[src/rtl/demux_1to8_reg_if.sv]
`default_nettype none
// ============================================================================
//  Module   : demux_1to8_reg_if
//  Purpose  : Bundle for the 1-to-8 demux. It carries the input word stream,
//             the lane select/mode controls, the eight output lanes and
//             their handshakes, and the status counters.
//  Revision : 1.0 - initial release
// ============================================================================
interface demux_1to8_reg_if #(
  parameter int DATA_W = 8,
  parameter int CNT_W  = 16
) ();

  logic [DATA_W-1:0]   data_in;
  logic [2:0]          selection_in;
  logic                in_valid;
  logic                in_ready;
  logic                auto_mode;
  logic [8*DATA_W-1:0] demux_out;
  logic [7:0]          out_valid;
  logic [7:0]          out_ready;
  logic [2:0]          seq_cnt;
  logic [CNT_W-1:0]    xfer_count;

  // Demux side: it consumes the input stream and drives the lanes.
  modport slave (
    input  data_in, selection_in, in_valid, auto_mode, out_ready,
    output in_ready, demux_out, out_valid, seq_cnt, xfer_count
  );

  // Producer/consumer side: it feeds words and drains the lanes.
  modport master (
    output data_in, selection_in, in_valid, auto_mode, out_ready,
    input  in_ready, demux_out, out_valid, seq_cnt, xfer_count
  );

endinterface
`default_nettype wire

[src/rtl/demux_1to8_reg.sv]
`default_nettype none
// ============================================================================
//  Module   : demux_1to8_reg
//  Purpose  : Clocked 1-to-8 demultiplexer. Each output lane has a 1-deep
//             register with a valid/ready handshake. The target lane comes
//             either from selection_in or, in auto mode, from a wrapping
//             sequence counter that de-interleaves a TDM stream.
//  Revision : 1.0 - initial release
// ============================================================================
module demux_1to8_reg #(
  parameter int DATA_W = 8,
  parameter int CNT_W  = 16
) (
  input  wire logic             clk,
  input  wire logic             rst_n,
  demux_1to8_reg_if.slave       bus
);

  logic [DATA_W-1:0] r_data [8];
  logic [7:0]        r_valid;
  logic [2:0]        r_seq;
  logic [CNT_W-1:0]  r_xfer;

  logic [2:0]        w_sel_eff;
  logic [7:0]        w_lane_free;
  logic              w_in_ready;
  logic              w_accept;
  logic [7:0]        w_load;

  // The mode switch takes effect in the same cycle; there is no registered
  // copy of the selection.
  assign w_sel_eff   = bus.auto_mode ? r_seq : bus.selection_in;

  // A lane being popped this cycle counts as free, so it can be refilled
  // back-to-back without a bubble.
  assign w_lane_free = ~r_valid | bus.out_ready;

  // Holding ready low during reset keeps the producer from believing a word
  // was taken while the registers are being cleared.
  assign w_in_ready  = rst_n & w_lane_free[w_sel_eff];
  assign w_accept    = bus.in_valid & w_in_ready;
  assign w_load      = w_accept ? (8'd1 << w_sel_eff) : 8'd0;

  // Per-lane data registers hold their last word after a pop; only reset
  // clears them.
  for (genvar i = 0; i < 8; i++) begin : g_lane
    always_ff @(posedge clk or negedge rst_n) begin
      if (!rst_n) begin
        r_data[i] <= '0;
      end else if (w_load[i]) begin
        r_data[i] <= bus.data_in;
      end
    end

    assign bus.demux_out[i*DATA_W +: DATA_W] = r_data[i];
  end

  // Pops clear valid; a load in the same cycle wins and keeps the lane full.
  always_ff @(posedge clk or negedge rst_n) begin
    if (!rst_n) begin
      r_valid <= 8'h00;
    end else begin
      r_valid <= (r_valid & ~bus.out_ready) | w_load;
    end
  end

  // The sequence counter only advances on words taken in auto mode; the
  // 3-bit width gives the 7->0 wrap for free.
  always_ff @(posedge clk or negedge rst_n) begin
    if (!rst_n) begin
      r_seq <= 3'd0;
    end else if (w_accept && bus.auto_mode) begin
      r_seq <= r_seq + 3'd1;
    end
  end

  // Accepted-word counter sticks at all-ones instead of wrapping.
  always_ff @(posedge clk or negedge rst_n) begin
    if (!rst_n) begin
      r_xfer <= '0;
    end else if (w_accept && (r_xfer != {CNT_W{1'b1}})) begin
      r_xfer <= r_xfer + 1'b1;
    end
  end

  assign bus.in_ready   = w_in_ready;
  assign bus.out_valid  = r_valid;
  assign bus.seq_cnt    = r_seq;
  assign bus.xfer_count = r_xfer;

endmodule
`default_nettype wire

[src/flat_wrapper.sv]
// flat-port wrapper written by rule: the top's interface ports become plain ports
module demux_1to8_reg_flat 
#(
  parameter int DATA_W = 8,
  parameter int CNT_W  = 16
)
  (clk, rst_n, bus_data_in, bus_selection_in, bus_in_valid, bus_auto_mode, bus_out_ready, bus_in_ready, bus_demux_out, bus_out_valid, bus_seq_cnt, bus_xfer_count);
  demux_1to8_reg_if #(.DATA_W(DATA_W), .CNT_W(CNT_W)) bus_i ();
  input  wire logic clk;
  input  wire logic rst_n;
  input wire logic [$bits(bus_i.data_in)-1:0] bus_data_in;
  input wire logic [$bits(bus_i.selection_in)-1:0] bus_selection_in;
  input wire logic [$bits(bus_i.in_valid)-1:0] bus_in_valid;
  input wire logic [$bits(bus_i.auto_mode)-1:0] bus_auto_mode;
  input wire logic [$bits(bus_i.out_ready)-1:0] bus_out_ready;
  output wire logic [$bits(bus_i.in_ready)-1:0] bus_in_ready;
  output wire logic [$bits(bus_i.demux_out)-1:0] bus_demux_out;
  output wire logic [$bits(bus_i.out_valid)-1:0] bus_out_valid;
  output wire logic [$bits(bus_i.seq_cnt)-1:0] bus_seq_cnt;
  output wire logic [$bits(bus_i.xfer_count)-1:0] bus_xfer_count;
  assign bus_i.data_in = bus_data_in;
  assign bus_i.selection_in = bus_selection_in;
  assign bus_i.in_valid = bus_in_valid;
  assign bus_i.auto_mode = bus_auto_mode;
  assign bus_i.out_ready = bus_out_ready;
  assign bus_in_ready = bus_i.in_ready;
  assign bus_demux_out = bus_i.demux_out;
  assign bus_out_valid = bus_i.out_valid;
  assign bus_seq_cnt = bus_i.seq_cnt;
  assign bus_xfer_count = bus_i.xfer_count;
  demux_1to8_reg #(.DATA_W(DATA_W), .CNT_W(CNT_W)) u_core (.clk(clk), .rst_n(rst_n), .bus(bus_i));
endmodule
[config.mk]
export PLATFORM = asap7
export DESIGN_NAME = demux_1to8_reg_flat
export DESIGN_NICKNAME = d
export VERILOG_FILES = /design/src/rtl/demux_1to8_reg_if.sv /design/src/rtl/demux_1to8_reg.sv /design/src/flat_wrapper.sv
export SDC_FILE = /design/constraint.sdc
export NUM_CORES = 1
export LEC_CHECK = 0
export ABC_AREA = 1
export BUFFER_PORTS_ARGS = -buffer_cell BUFx2_ASAP7_75t_R
export CAP_MARGIN = 10
export CORE_MARGIN = 1.5
export CORE_UTILIZATION = 25
export CORNER = TC
export DETAILED_ROUTE_END_ITERATION = 10
export HOLD_SLACK_MARGIN = 8.0
export PLACE_DENSITY_LB_ADDON = 0.2
export SYNTH_ARGS = -nofsm -noshare
export SYNTH_HDL_FRONTEND = slang
export SYNTH_SLANG_ARGS = --single-unit
[constraint.sdc]
# times in ps, capacitances in fF
create_clock -name clk -period 523 [get_ports clk]
set_clock_uncertainty 5 [all_clocks]
set_input_delay 0 -clock clk [delete_from_list [all_inputs] [get_ports clk]]
set_output_delay 0 -clock clk [all_outputs]
set_load 5 [all_outputs]
[asap7_excerpts/config.mk]
# From asap7/config.mk (excerpt)
# The design's config.mk overrides what is set with ?=.
export DONT_USE_CELLS          = *x1p*_ASAP7* *xp*_ASAP7*
export DONT_USE_CELLS          += SDF* ICG*
export MIN_ROUTING_LAYER       ?= M2
export MIN_CLK_ROUTING_LAYER   ?= M4
export MAX_ROUTING_LAYER       ?= M7
[asap7_excerpts/tech.lef]
# From asap7/lef/asap7_tech_1x_201209.lef (excerpt)
LAYER M2
  TYPE ROUTING ;
  DIRECTION HORIZONTAL ;
  WIDTH 0.018 ;
  PITCH 0.045 0.036 ;
END M2
LAYER M3
  TYPE ROUTING ;
  DIRECTION VERTICAL ;
  PITCH 0.036 ;
  WIDTH 0.018 ;
END M3
LAYER M4
  TYPE ROUTING ;
  DIRECTION HORIZONTAL ;
  PITCH 0.048 ;
  WIDTH 0.024 ;
END M4
LAYER M5
  TYPE ROUTING ;
  DIRECTION VERTICAL ;
  PITCH 0.048 ;
  WIDTH 0.024 ;
END M5
LAYER M6
  TYPE ROUTING ;
  DIRECTION HORIZONTAL ;
  PITCH 0.064 ;
  WIDTH 0.032 ;
END M6
LAYER M7
  TYPE ROUTING ;
  DIRECTION VERTICAL ;
  PITCH 0.064 ;
  WIDTH 0.032 ;
  TYPE ROUTING ;
  DIRECTION VERTICAL ;
END M7
# From asap7/lef/asap7sc7p5t_28_R_1x_220121a.lef (excerpt)
SITE asap7sc7p5t
  CLASS CORE ;
  SIZE 0.054 BY 0.270 ;
END asap7sc7p5t
[asap7_excerpts/setRC.tcl]
# From asap7/setRC.tcl (excerpt)
# Resistance in kohm and capacitance in fF, per um of wire. Final timing uses extracted values instead.
set_layer_rc -layer M2 -resistance 4.62311E-02 -capacitance 1.84542E-01
set_layer_rc -layer M3 -resistance 3.63251E-02 -capacitance 1.53955E-01
set_layer_rc -layer M4 -resistance 2.03083E-02 -capacitance 1.89434E-01
set_layer_rc -layer M5 -resistance 1.93005E-02 -capacitance 1.71593E-01
set_layer_rc -layer M6 -resistance 1.18619E-02 -capacitance 1.76146E-01
set_layer_rc -layer M7 -resistance 1.25311E-02 -capacitance 1.47030E-01
set_wire_rc -signal -resistance 3.23151E-02 -capacitance 1.73323E-01
set_wire_rc -clock -resistance 5.13971E-02 -capacitance 1.44549E-01
[asap7_excerpts/cells.lib]
/* Excerpt of the cell library that the flow read, with its values unchanged. It holds, for a
   selection of cell families, the type with the most total area after synthesis. Some cells of the
   worst setup path after layout are included. Some of that path's arcs have their delay table, with
   only the index points near the path's slews and loads. Where several tables fit an arc's edges,
   the slowest sets its delay; tables that set no delay on this path are left out. The other tables
   are samples, cut to their first index points. All files have the units and conditions of the
   first. Everything else is left out. */
/* asap7/lib/NLDM/asap7sc7p5t_AO_RVT_TT_nldm_211120.lib.gz */
library (asap7sc7p5t_AO_RVT_TT_nldm_211120) {
  delay_model : table_lookup;
  capacitive_load_unit (1,ff);
  leakage_power_unit : "1pW";
  time_unit : "1ps";
  voltage_unit : "1V";
  nom_temperature : 25;
  nom_voltage : 0.7;
  operating_conditions (PVT_0P7V_25C) {
    process : 1;
    temperature : 25;
    voltage : 0.7;
  }
  lu_table_template (delay_template_7x7_x1) {
    variable_1 : input_net_transition;
    variable_2 : total_output_net_capacitance;
  }
  cell (AOI21x1_ASAP7_75t_R) {
    area : 0.11664;
    leakage_power () {
      value : 126.959;
    }
    pin (Y) {
      direction : output;
      function : "(!A1 * !B) + (!A2 * !B)";
      max_capacitance : 23.04;
      timing () {
        related_pin : "B";
        timing_sense : negative_unate;
        timing_type : combinational;
        when : "(A1 * !A2)";
        cell_rise (delay_template_7x7_x1) {
          index_1 ("20, 40");
          index_2 ("0.36, 0.72, 1.44");
          values ( \
            "13.0771, 14.8806, 17.9231", \
            "16.8376, 19.17, 23.2923" \
          );
        }
      }
    }
    pin (A1) {
      direction : input;
      capacitance : 1.11252;
      rise_capacitance : 1.09883;
      fall_capacitance : 1.11252;
    }
    pin (A2) {
      direction : input;
      capacitance : 0.963289;
      rise_capacitance : 0.963289;
      fall_capacitance : 0.962465;
    }
    pin (B) {
      direction : input;
      capacitance : 1.13437;
      rise_capacitance : 1.13437;
      fall_capacitance : 1.1324;
    }
  }
}
/* asap7/lib/NLDM/asap7sc7p5t_INVBUF_RVT_TT_nldm_220122.lib.gz */
library (asap7sc7p5t_INVBUF_RVT_TT_nldm_211120) {
  cell (INVx1_ASAP7_75t_R) {
    area : 0.04374;
    leakage_power () {
      value : 51.1588;
    }
    pin (Y) {
      direction : output;
      function : "!A";
      max_capacitance : 46.08;
    }
    pin (A) {
      direction : input;
      capacitance : 0.619928;
      rise_capacitance : 0.619928;
      fall_capacitance : 0.619647;
    }
  }
}
/* asap7/lib/NLDM/asap7sc7p5t_OA_RVT_TT_nldm_211120.lib.gz */
library (asap7sc7p5t_OA_RVT_TT_nldm_211120) {
  lu_table_template (delay_template_7x7_x1) {
    variable_1 : input_net_transition;
    variable_2 : total_output_net_capacitance;
  }
  cell (OAI21x1_ASAP7_75t_R) {
    area : 0.11664;
    pin (Y) {
      direction : output;
      function : "(!A1 * !A2) + (!B)";
      max_capacitance : 46.08;
      timing () {
        related_pin : "A1";
        timing_sense : negative_unate;
        timing_type : combinational;
        cell_fall (delay_template_7x7_x1) {
          index_1 ("20, 40, 80");
          index_2 ("0.72, 1.44, 2.88");
          values ( \
            "10.4612, 12.9974, 17.48", \
            "12.9795, 16.0822, 21.3603", \
            "16.2554, 20.3794, 27.0943" \
          );
        }
      }
    }
    pin (A1) {
      direction : input;
      capacitance : 1.1124;
      rise_capacitance : 1.1124;
      fall_capacitance : 1.09705;
    }
    pin (A2) {
      direction : input;
      capacitance : 0.952497;
      rise_capacitance : 0.952497;
      fall_capacitance : 0.952422;
    }
    pin (B) {
      direction : input;
      capacitance : 1.25069;
      rise_capacitance : 1.24855;
      fall_capacitance : 1.25069;
    }
  }
}
/* asap7/lib/NLDM/asap7sc7p5t_SEQ_RVT_TT_nldm_220123.lib */
library (asap7sc7p5t_SEQ_RVT_TT_nldm_220123) {
  lu_table_template (delay_template_7x7) {
    variable_1 : input_net_transition;
    variable_2 : total_output_net_capacitance;
  }
  power_lut_template (passive_power_template_7x1) {
    variable_1 : input_transition_time;
  }
  cell (DFFASRHQNx1_ASAP7_75t_R) {
    area : 0.37908;
    leakage_power () {
      value : 288.555;
    }
    pin (QN) {
      direction : output;
      function : "IQN";
      max_capacitance : 46.08;
      timing () {
        related_pin : "CLK";
        timing_sense : non_unate;
        timing_type : rising_edge;
        cell_fall (delay_template_7x7) {
          index_1 ("20, 40");
          index_2 ("2.88, 5.76, 11.52");
          values ( \
            "72.3062, 85.7377, 107.359", \
            "77.9739, 91.4094, 113.046" \
          );
        }
      }
    }
    pin (CLK) {
      direction : input;
      capacitance : 0.462899;
      rise_capacitance : 0.462899;
      fall_capacitance : 0.461096;
      internal_power () {
        when : "(!D * !RESETN * !SETN * !QN)";
        rise_power (passive_power_template_7x1) {
          index_1 ("5, 10, 20");
          values ( \
            "0.267014, 0.264108, 0.259228" \
          );
        }
      }
    }
    pin (D) {
      direction : input;
      capacitance : 0.561679;
      rise_capacitance : 0.561679;
      fall_capacitance : 0.558755;
    }
    pin (RESETN) {
      direction : input;
      capacitance : 0.73979;
      rise_capacitance : 0.73979;
      fall_capacitance : 0.737324;
    }
    pin (SETN) {
      direction : input;
      capacitance : 1.07945;
      rise_capacitance : 1.07724;
      fall_capacitance : 1.07945;
    }
    ff (IQN,IQNN) {
      clear : "!SETN";
      clocked_on : "CLK";
      next_state : "!D";
      preset : "!RESETN";
    }
  }
}
/* asap7/lib/NLDM/asap7sc7p5t_SIMPLE_RVT_TT_nldm_211120.lib.gz */
library (asap7sc7p5t_SIMPLE_RVT_TT_nldm_211120) {
  lu_table_template (delay_template_7x7_x1) {
    variable_1 : input_net_transition;
    variable_2 : total_output_net_capacitance;
  }
  cell (NOR2x1_ASAP7_75t_R) {
    area : 0.08748;
    leakage_power () {
      value : 82.0628;
    }
    pin (Y) {
      direction : output;
      function : "(!A * !B)";
      max_capacitance : 46.08;
    }
    pin (A) {
      direction : input;
      capacitance : 1.00136;
      rise_capacitance : 0.963743;
      fall_capacitance : 1.00136;
    }
    pin (B) {
      direction : input;
      capacitance : 1.01718;
      rise_capacitance : 1.01718;
      fall_capacitance : 1.01471;
    }
  }
  cell (XOR2x2_ASAP7_75t_R) {
    area : 0.16038;
    pin (Y) {
      direction : output;
      function : "(A * !B) + (!A * B)";
      max_capacitance : 92.16;
      timing () {
        related_pin : "A";
        timing_sense : negative_unate;
        timing_type : combinational;
        when : "B";
        cell_rise (delay_template_7x7_x1) {
          index_1 ("80, 160, 320");
          index_2 ("1.44, 2.88, 5.76");
          values ( \
            "49.7168, 53.4988, 60.0022", \
            "60.4818, 64.2792, 70.7983", \
            "75.8531, 79.6903, 86.2592" \
          );
        }
      }
    }
    pin (A) {
      direction : input;
      capacitance : 0.920837;
      rise_capacitance : 0.839147;
      fall_capacitance : 0.920837;
    }
    pin (B) {
      direction : input;
      capacitance : 0.972031;
      rise_capacitance : 0.972031;
      fall_capacitance : 0.964337;
    }
  }
}
* Word-level counts from Yosys, hierarchy flattened
Cells that the tools add are included.
** Operators by class
- $add $sub $neg :: 2
- Bitwise gates (word level) :: 7
- Mux-type cells :: 4
- Shift-type cells :: 1
- Magnitude comparators :: 1
- Equality and inequality tests :: 1
- Reduce and logical (&&, ||, !) cells :: 2
** Operators with widths (count)
- $add 16x1->16 const B :: 1
- $ne 16x16->1 const B :: 1
- $not 8->8 :: 2
- $or 8x8->8 :: 2
- $and 8x8->8 :: 1
- $mux 8 :: 1
- $shl 1x3->8 const A :: 1
- $lt 3x4->1 const B :: 1
- $add 3x1->3 const B :: 1
- $bmux 1 s3 :: 1
- $mux 3 :: 1
- $and 1x1->1 :: 2
- $logic_and 1x1->1 :: 2
- $mux 1 :: 1
** Word-level totals
- Register bits :: 91
- Output and inout port bits :: 92
- Word-level logic and storage cells :: 29

* Depth between registers and ports, before layout
- Depth in word-level cells :: 8
- Gate-level depth with buffers :: 13
- Mapped depth without buffers :: 10

* Worst setup path after synthesis
No wires, ideal clock.
- Path kind :: reg-to-reg
- Start :: register u_core.r_seq[0] (netlist: u_core.bus.seq_cnt[0])
- End :: register u_core.r_data (netlist bit u_core.bus.demux_out[0])
- Library setup time :: 22.2 ps
- Setup slack :: 181.9 ps
- Data required time :: 495.8 ps
- Path buffers :: 1
- Arrival :: 313.9 ps
- Stages on the path, launching flop included :: 11
- Path through :: DFFASRHQNx1 -> INVx2 -> NAND2x1 -> NAND3x1 -> AOI21x1 -> OAI21x1 -> AOI21x1 -> BUFx12f -> NAND3x2 -> NOR2x1 -> NOR2x1
** On the way
- Cells in the longest elaborated chain, start to end :: 6
- Elaborated cells between the ends (all ways) :: 7
** Ends and longest elaborated chain
- start, declared :: line demux_1to8_reg.sv:21 : logic [2:0] r_seq;
- start signal, assigned :: line demux_1to8_reg.sv:73 : r_seq <= r_seq + 3'd1;
- $mux 3 :: line demux_1to8_reg.sv:32 : assign w_sel_eff = bus.auto_mode ? r_seq : bus.selection_in;
- $bmux 1 s3 :: line demux_1to8_reg.sv:40 : assign w_in_ready = rst_n & w_lane_free[w_sel_eff];
- $mux 1 (implied by the code) :: line demux_1to8_reg.sv:40
- $and 1x1->1 :: line demux_1to8_reg.sv:40
- net bus_in_ready :: line flat_wrapper.sv:16 : output wire logic [$bits(bus_i.in_ready)-1:0] bus_in_ready;
- $and 1x1->1 :: line demux_1to8_reg.sv:41 : assign w_accept = bus.in_valid & w_in_ready;
- $mux 8 :: line demux_1to8_reg.sv:42 : assign w_load = w_accept ? (8'd1 << w_sel_eff) : 8'd0;
- end signal, assigned by index :: line demux_1to8_reg.sv:51 : r_data[i] <= bus.data_in;
- end, declared :: line demux_1to8_reg.sv:19 : logic [DATA_W-1:0] r_data [8];
The timed path passes the listed nets, and every way through them passes these cells. The select of a mux whose other input is x is not followed.
A chain may end at the register's enable or synchronous reset.

* Final worst setup path
- Start :: register u_core.r_seq[1] (netlist: u_core.bus.seq_cnt[1])
- End :: register u_core.r_xfer[0] (netlist: u_core.bus.xfer_count[0])
** On the way
- Cells in the longest elaborated chain, start to end :: 6
** Ends and longest elaborated chain
- $mux 3 :: line demux_1to8_reg.sv:32
- $bmux 1 s3 :: line demux_1to8_reg.sv:40
- $mux 1 (implied by the code) :: line demux_1to8_reg.sv:40
- $and 1x1->1 :: line demux_1to8_reg.sv:40
- $and 1x1->1 :: line demux_1to8_reg.sv:41
- $logic_and 1x1->1 :: line demux_1to8_reg.sv:81 : end else if (w_accept && (r_xfer != {CNT_W{1'b1}})) begin
- end signal, assigned :: line demux_1to8_reg.sv:82 : r_xfer <= r_xfer + 1'b1;
- end, declared :: line demux_1to8_reg.sv:22 : logic [CNT_W-1:0] r_xfer;
Every way passes these cells. The select of a mux whose other input is x is not followed.

* Cells and area after synthesis, for the excerpt's cell types
** Instances and area
- DFFASRHQNx1 :: count 91, total area 34.496 um2
- NOR2x1 :: count 166, total area 14.522 um2
- AOI21x1 :: count 86, total area 10.031 um2
- INVx1 :: count 96, total area 4.199 um2
- XOR2x2 :: count 13, total area 2.085 um2
- OAI21x1 :: count 8, total area 0.933 um2
- types not in the excerpt (19) :: count 100, total area 11.125 um2
- total :: count 560, total area 77.391 um2

* Cell delays on the worst setup path of the routed design
With extracted wires. A load is pins plus wire; the timer also models wire resistance, so a delay can differ from the table's value at that load.
** Start of the path
- Path kind :: reg-to-reg
- Launch clock arrival :: 66.7 ps
** Arc by arc
- DFFASRHQNx1 :: pins CLK -> QN, edge in and out rise -> fall, input wire delay 0.0 ps, input slew 28.6 ps, load 4.13 fF, arc delay 80.5 ps, arrival at the output 147.2 ps
- AOI21x1 :: pins A1 -> Y, edge in and out fall -> rise, input wire delay 0.2 ps, input slew 48.0 ps, load 6.99 fF, arc delay 45.2 ps, arrival at the output 192.6 ps
- INVx3 :: pins A -> Y, edge in and out rise -> fall, input wire delay 0.7 ps, input slew 70.9 ps, load 4.96 fF, arc delay 23.0 ps, arrival at the output 216.3 ps
- AOI21x1 :: pins B -> Y, edge in and out fall -> rise, input wire delay 0.2 ps, input slew 28.1 ps, load 1.14 fF, arc delay 18.6 ps, arrival at the output 235.2 ps
- OAI21x1 :: pins A1 -> Y, edge in and out rise -> fall, input wire delay 0.0 ps, input slew 21.1 ps, load 2.26 fF, arc delay 15.6 ps, arrival at the output 250.9 ps
- AOI21x1 :: pins A1 -> Y, edge in and out fall -> rise, input wire delay 0.3 ps, input slew 28.7 ps, load 10.38 fF, arc delay 53.0 ps, arrival at the output 304.1 ps
- BUFx3 :: pins A -> Y, edge in and out rise -> rise, input wire delay 0.7 ps, input slew 99.6 ps, load 16.88 fF, arc delay 55.5 ps, arrival at the output 360.4 ps
- NAND3x2 :: pins A -> Y, edge in and out rise -> fall, input wire delay 3.3 ps, input slew 58.8 ps, load 18.31 fF, arc delay 46.2 ps, arrival at the output 409.9 ps
- XOR2x2 :: pins A -> Y, edge in and out fall -> rise, input wire delay 1.9 ps, input slew 84.3 ps, load 0.60 fF, arc delay 48.1 ps, arrival at the output 459.9 ps
** At the end point
- Arrival :: 459.9 ps
- Data required time :: 567.7 ps
- Setup slack :: 107.7 ps

==> metrics.md <==
| Metric | Value |
|---|---|
| Outcome | complete, no violations |
| Nets@finish | 845 |
| Drt first pass iters | 3 |
| Routability cong. | 0.522 |
| Ant diodes | 0 |
| IO Port Bufs | 114 |
| Max incr delay on CP | 80 ps |
| Height of the die | 20.6 microns |
| Post-Syn Instances | 560 |
| Max-cap violations | 0 |
| CTS Sinks | 91 |
| First-pass GRT wire length | 3010 microns |
| Fin. Hold Viols | 0 |
| Period utilization | 79.4% |
| CP most frequent cell | AOI21x1 |
| WP data required | 568 ps |
| Detailed-route via count | 5468 |
| Grt total ovfl | 0 |
| Worst-Margin Slew | 233 ps |
| FP Rows | 64 |
| Synth Area per Inst | 0.138 sq um |
| Core Region | 303 sq um |
| Final setup fails | 0 |
| Crit Path Category | register to register |
| Routed WL | 1980 microns |
| Fin crit period | 415 ps |
| Synth-to-Final Area Change | 27.3% |
| Avg WL per Cell | 2.08 microns |
| Share of post-route cells with drive strength above 1 | 30.6% |
| Number of vias per cell | 5.73 |
| Die area | 424 sq um |
| Initial Util | 25.5% |
| Register area share after synthesis | 44.6% |
| Synth async-reset ratio | 100% |
| Max VDD drop | 1.55 mV |
| Warnings from Yosys | 1 |
| Leakage | 62.2 nW |
| # fillers | 1517 |
| Hold Crit Class | input pin to async pin |
| DRT iter0 DRCs | 71 |
| Startpoint types | register |
| Max Slew Vio Count | 0 |
| Vias in the first global route | 5193 |
| Max clock buf depth | 2 |
| Crit end category | register |
| Relative slew slack | 27.1% |
| Yosys cell types | 25 |
| Clock transition at the registers of the reported paths | 29 ps |
| GRT Total Usage | 5.77% |
| Pwr Density | 11800 nW/um^2 |
| Post-CTS sizing | 0 |
| Largest net degree at the start of global routing | 63 |
| Setup TNS | 0 ps |
| Clk Latency, worst-skew pair | 70 ps |
| DRC errors left | 0 |
| Critical path's slowest cell | DFFASRHQNx1 |
| Peak fanout along the critical path | 15 |
| Synth area leader | DFFASRHQNx1 |
| Peak Freq | 2.41 GHz |
| Width of the die | 20.6 microns |
| H-tree levels | 3 |
| CP cell instances | AOI21x1 > INVx3 > AOI21x1 > OAI21x1 > AOI21x1 > BUFx3 > NAND3x2 > XOR2x2 |
| Mapped Area | 77.4 sq um |
| Util after Layout | 32.5% |
| Area contributors post-synth | DFFASRHQNx1 45%, NOR2x1 19%, AOI21x1 13%, INVx1 5.4%, NAND3x2 3.0% |
| Synth top area share | 44.6% |
| Total CTS buffers | 9 |
| Final antenna-violating net count | 0 |
| Main synth FF type | DFFASRHQNx1 |
| CTS tree | done |
| HPWL after DPL | 1400 microns |
| RSZ-0062 raised after global routing | no |
| Top Ports | 115 |
| Synth Register Bits | 91 |
| WP data arrival | 460 ps |
| Clock Tree Root | BUFx4 |
metal layers:
metal | track usage, % | wire (microns) | share of wire [%]
M2 | 13.2 | 839 | 42
M3 | 11.2 | 955 | 48
M4 | 2.01 | 121 | 6.1
M5 | 1.73 | 67 | 3.4
M6 | 0 | 0 | 0
M7 | 0 | 0 | 0
cells by family after synthesis:
kind of cell,after synthesis,synth area share [%]
AND/OR/NAND/NOR,223,28.4
XOR/XNOR,13,2.69
buffers and inverters,132,9.25
AO/OA/AOI/OAI,100,15.0
other,1,0.0565
flip-flops,91,44.6
Yosys cell counts (5+ instances only):
| cell | count |
|---|---|
| NAND3x1 | 8 |
| XOR2x2 | 13 |
| OR2x2 | 8 |
| INVx1 | 96 |
| NAND3x2 | 8 |
| AND2x2 | 5 |
| AOI21x1 | 86 |
| AND3x1 | 8 |
| OAI21x1 | 8 |
| NAND2x1 | 15 |
| BUFx2 | 24 |
| DFFASRHQNx1 | 91 |
| NOR2x1 | 166 |
area by class of cell:
| class | instances | area [sq um] | area share, % |
|---|---|---|---|
| Clock buffer | 12 | 1.37 | 1.39 |
| Clock inverter | 4 | 0.583 | 0.592 |
| Inverter | 102 | 4.58 | 4.65 |
| Multi-Input combinational cell | 336 | 35.7 | 36.2 |
| Sequential cell | 91 | 34.5 | 35.0 |
| Tap cell | 128 | 3.73 | 3.79 |
| Tie cell | 91 | 3.98 | 4.04 |
| Timing Repair Buffer | 191 | 14.1 | 14.3 |
state kept, by name (all words and copies together), names as in the netlist:
signal and count:
u_core.bus.demux_out 64, u_core.bus.xfer_count 16, u_core.bus.out_valid 8, u_core.bus.seq_cnt 3
worst max-delay path: cells and delay by family (launching register included):
family	cells	cell delay, ps
compound gates	4	132
flops	1	80
buf+inv	2	79
xor+xnor	1	48
simple gates	1	46
power breakdown:
part	internal [mW]	total [mW]	switching, mW
Clock	0.0517	0.129	0.0771
Combinational	0.222	0.663	0.440
Sequential	0.330	0.369	0.0385
Total	0.604	1.16	0.556
final timing paths:
kind                                          startpoint                        to  slack, ps  depth (start not counted)
worst max-delay path               u_core.bus.seq_cnt[1]  u_core.bus.xfer_count[0]        108                          8
worst min-delay path                               rst_n  u_core.bus.xfer_count[1]         12                          5
worst max register to register     u_core.bus.seq_cnt[1]  u_core.bus.xfer_count[0]        108                          8
worst min register to register  u_core.bus.demux_out[35]  u_core.bus.demux_out[35]         63                          3
max in group asynchronous                          rst_n  u_core.bus.xfer_count[0]        425                          5
min in group clk                        bus_out_ready[7]   u_core.bus.out_valid[7]         13                          7
metrics by stage:
step	setup WS, ps	hold slack [ps]	power [mW]	instances	instance area (sq um)
final	108	12.0	1.16	955	98.5
after global routing	89.3	10.3	1.21	955	98.5
after CTS	103	10.6	1.18	955	98.5
after detailed placement	109	10.9	1.04	867	91.3
after global placement	114	10.7	1.04	867	91.3
after floorplan	182	-26.2	0.887	650	81.3
layout by cell type (no fill, tap or decap), types with 3 or more instances in the layout:
master and instances:
BUFx3 5, INVx2 4, BUFx4 9, NOR2x1 166, XOR2x2 13, TIEHIx1 91, INVx1 96, OAI21x1 8
DFFASRHQNx1 91, AOI21x1 86, NAND3x1 8, INVx3 3, NOR2x2 4, OR2x2 8, AO21x1 4, AND3x1 8
NAND3x2 8, BUFx2 186, AND2x2 5, NAND2x1 15
repair_timing:
action	in CTS	in global routing
hold endpoints to repair	105	0
endpoints found under the setup margin	0	0
setup buffers	0	0
hold buffers	72	0
Note: power is estimated with default switching activity, not from simulation.
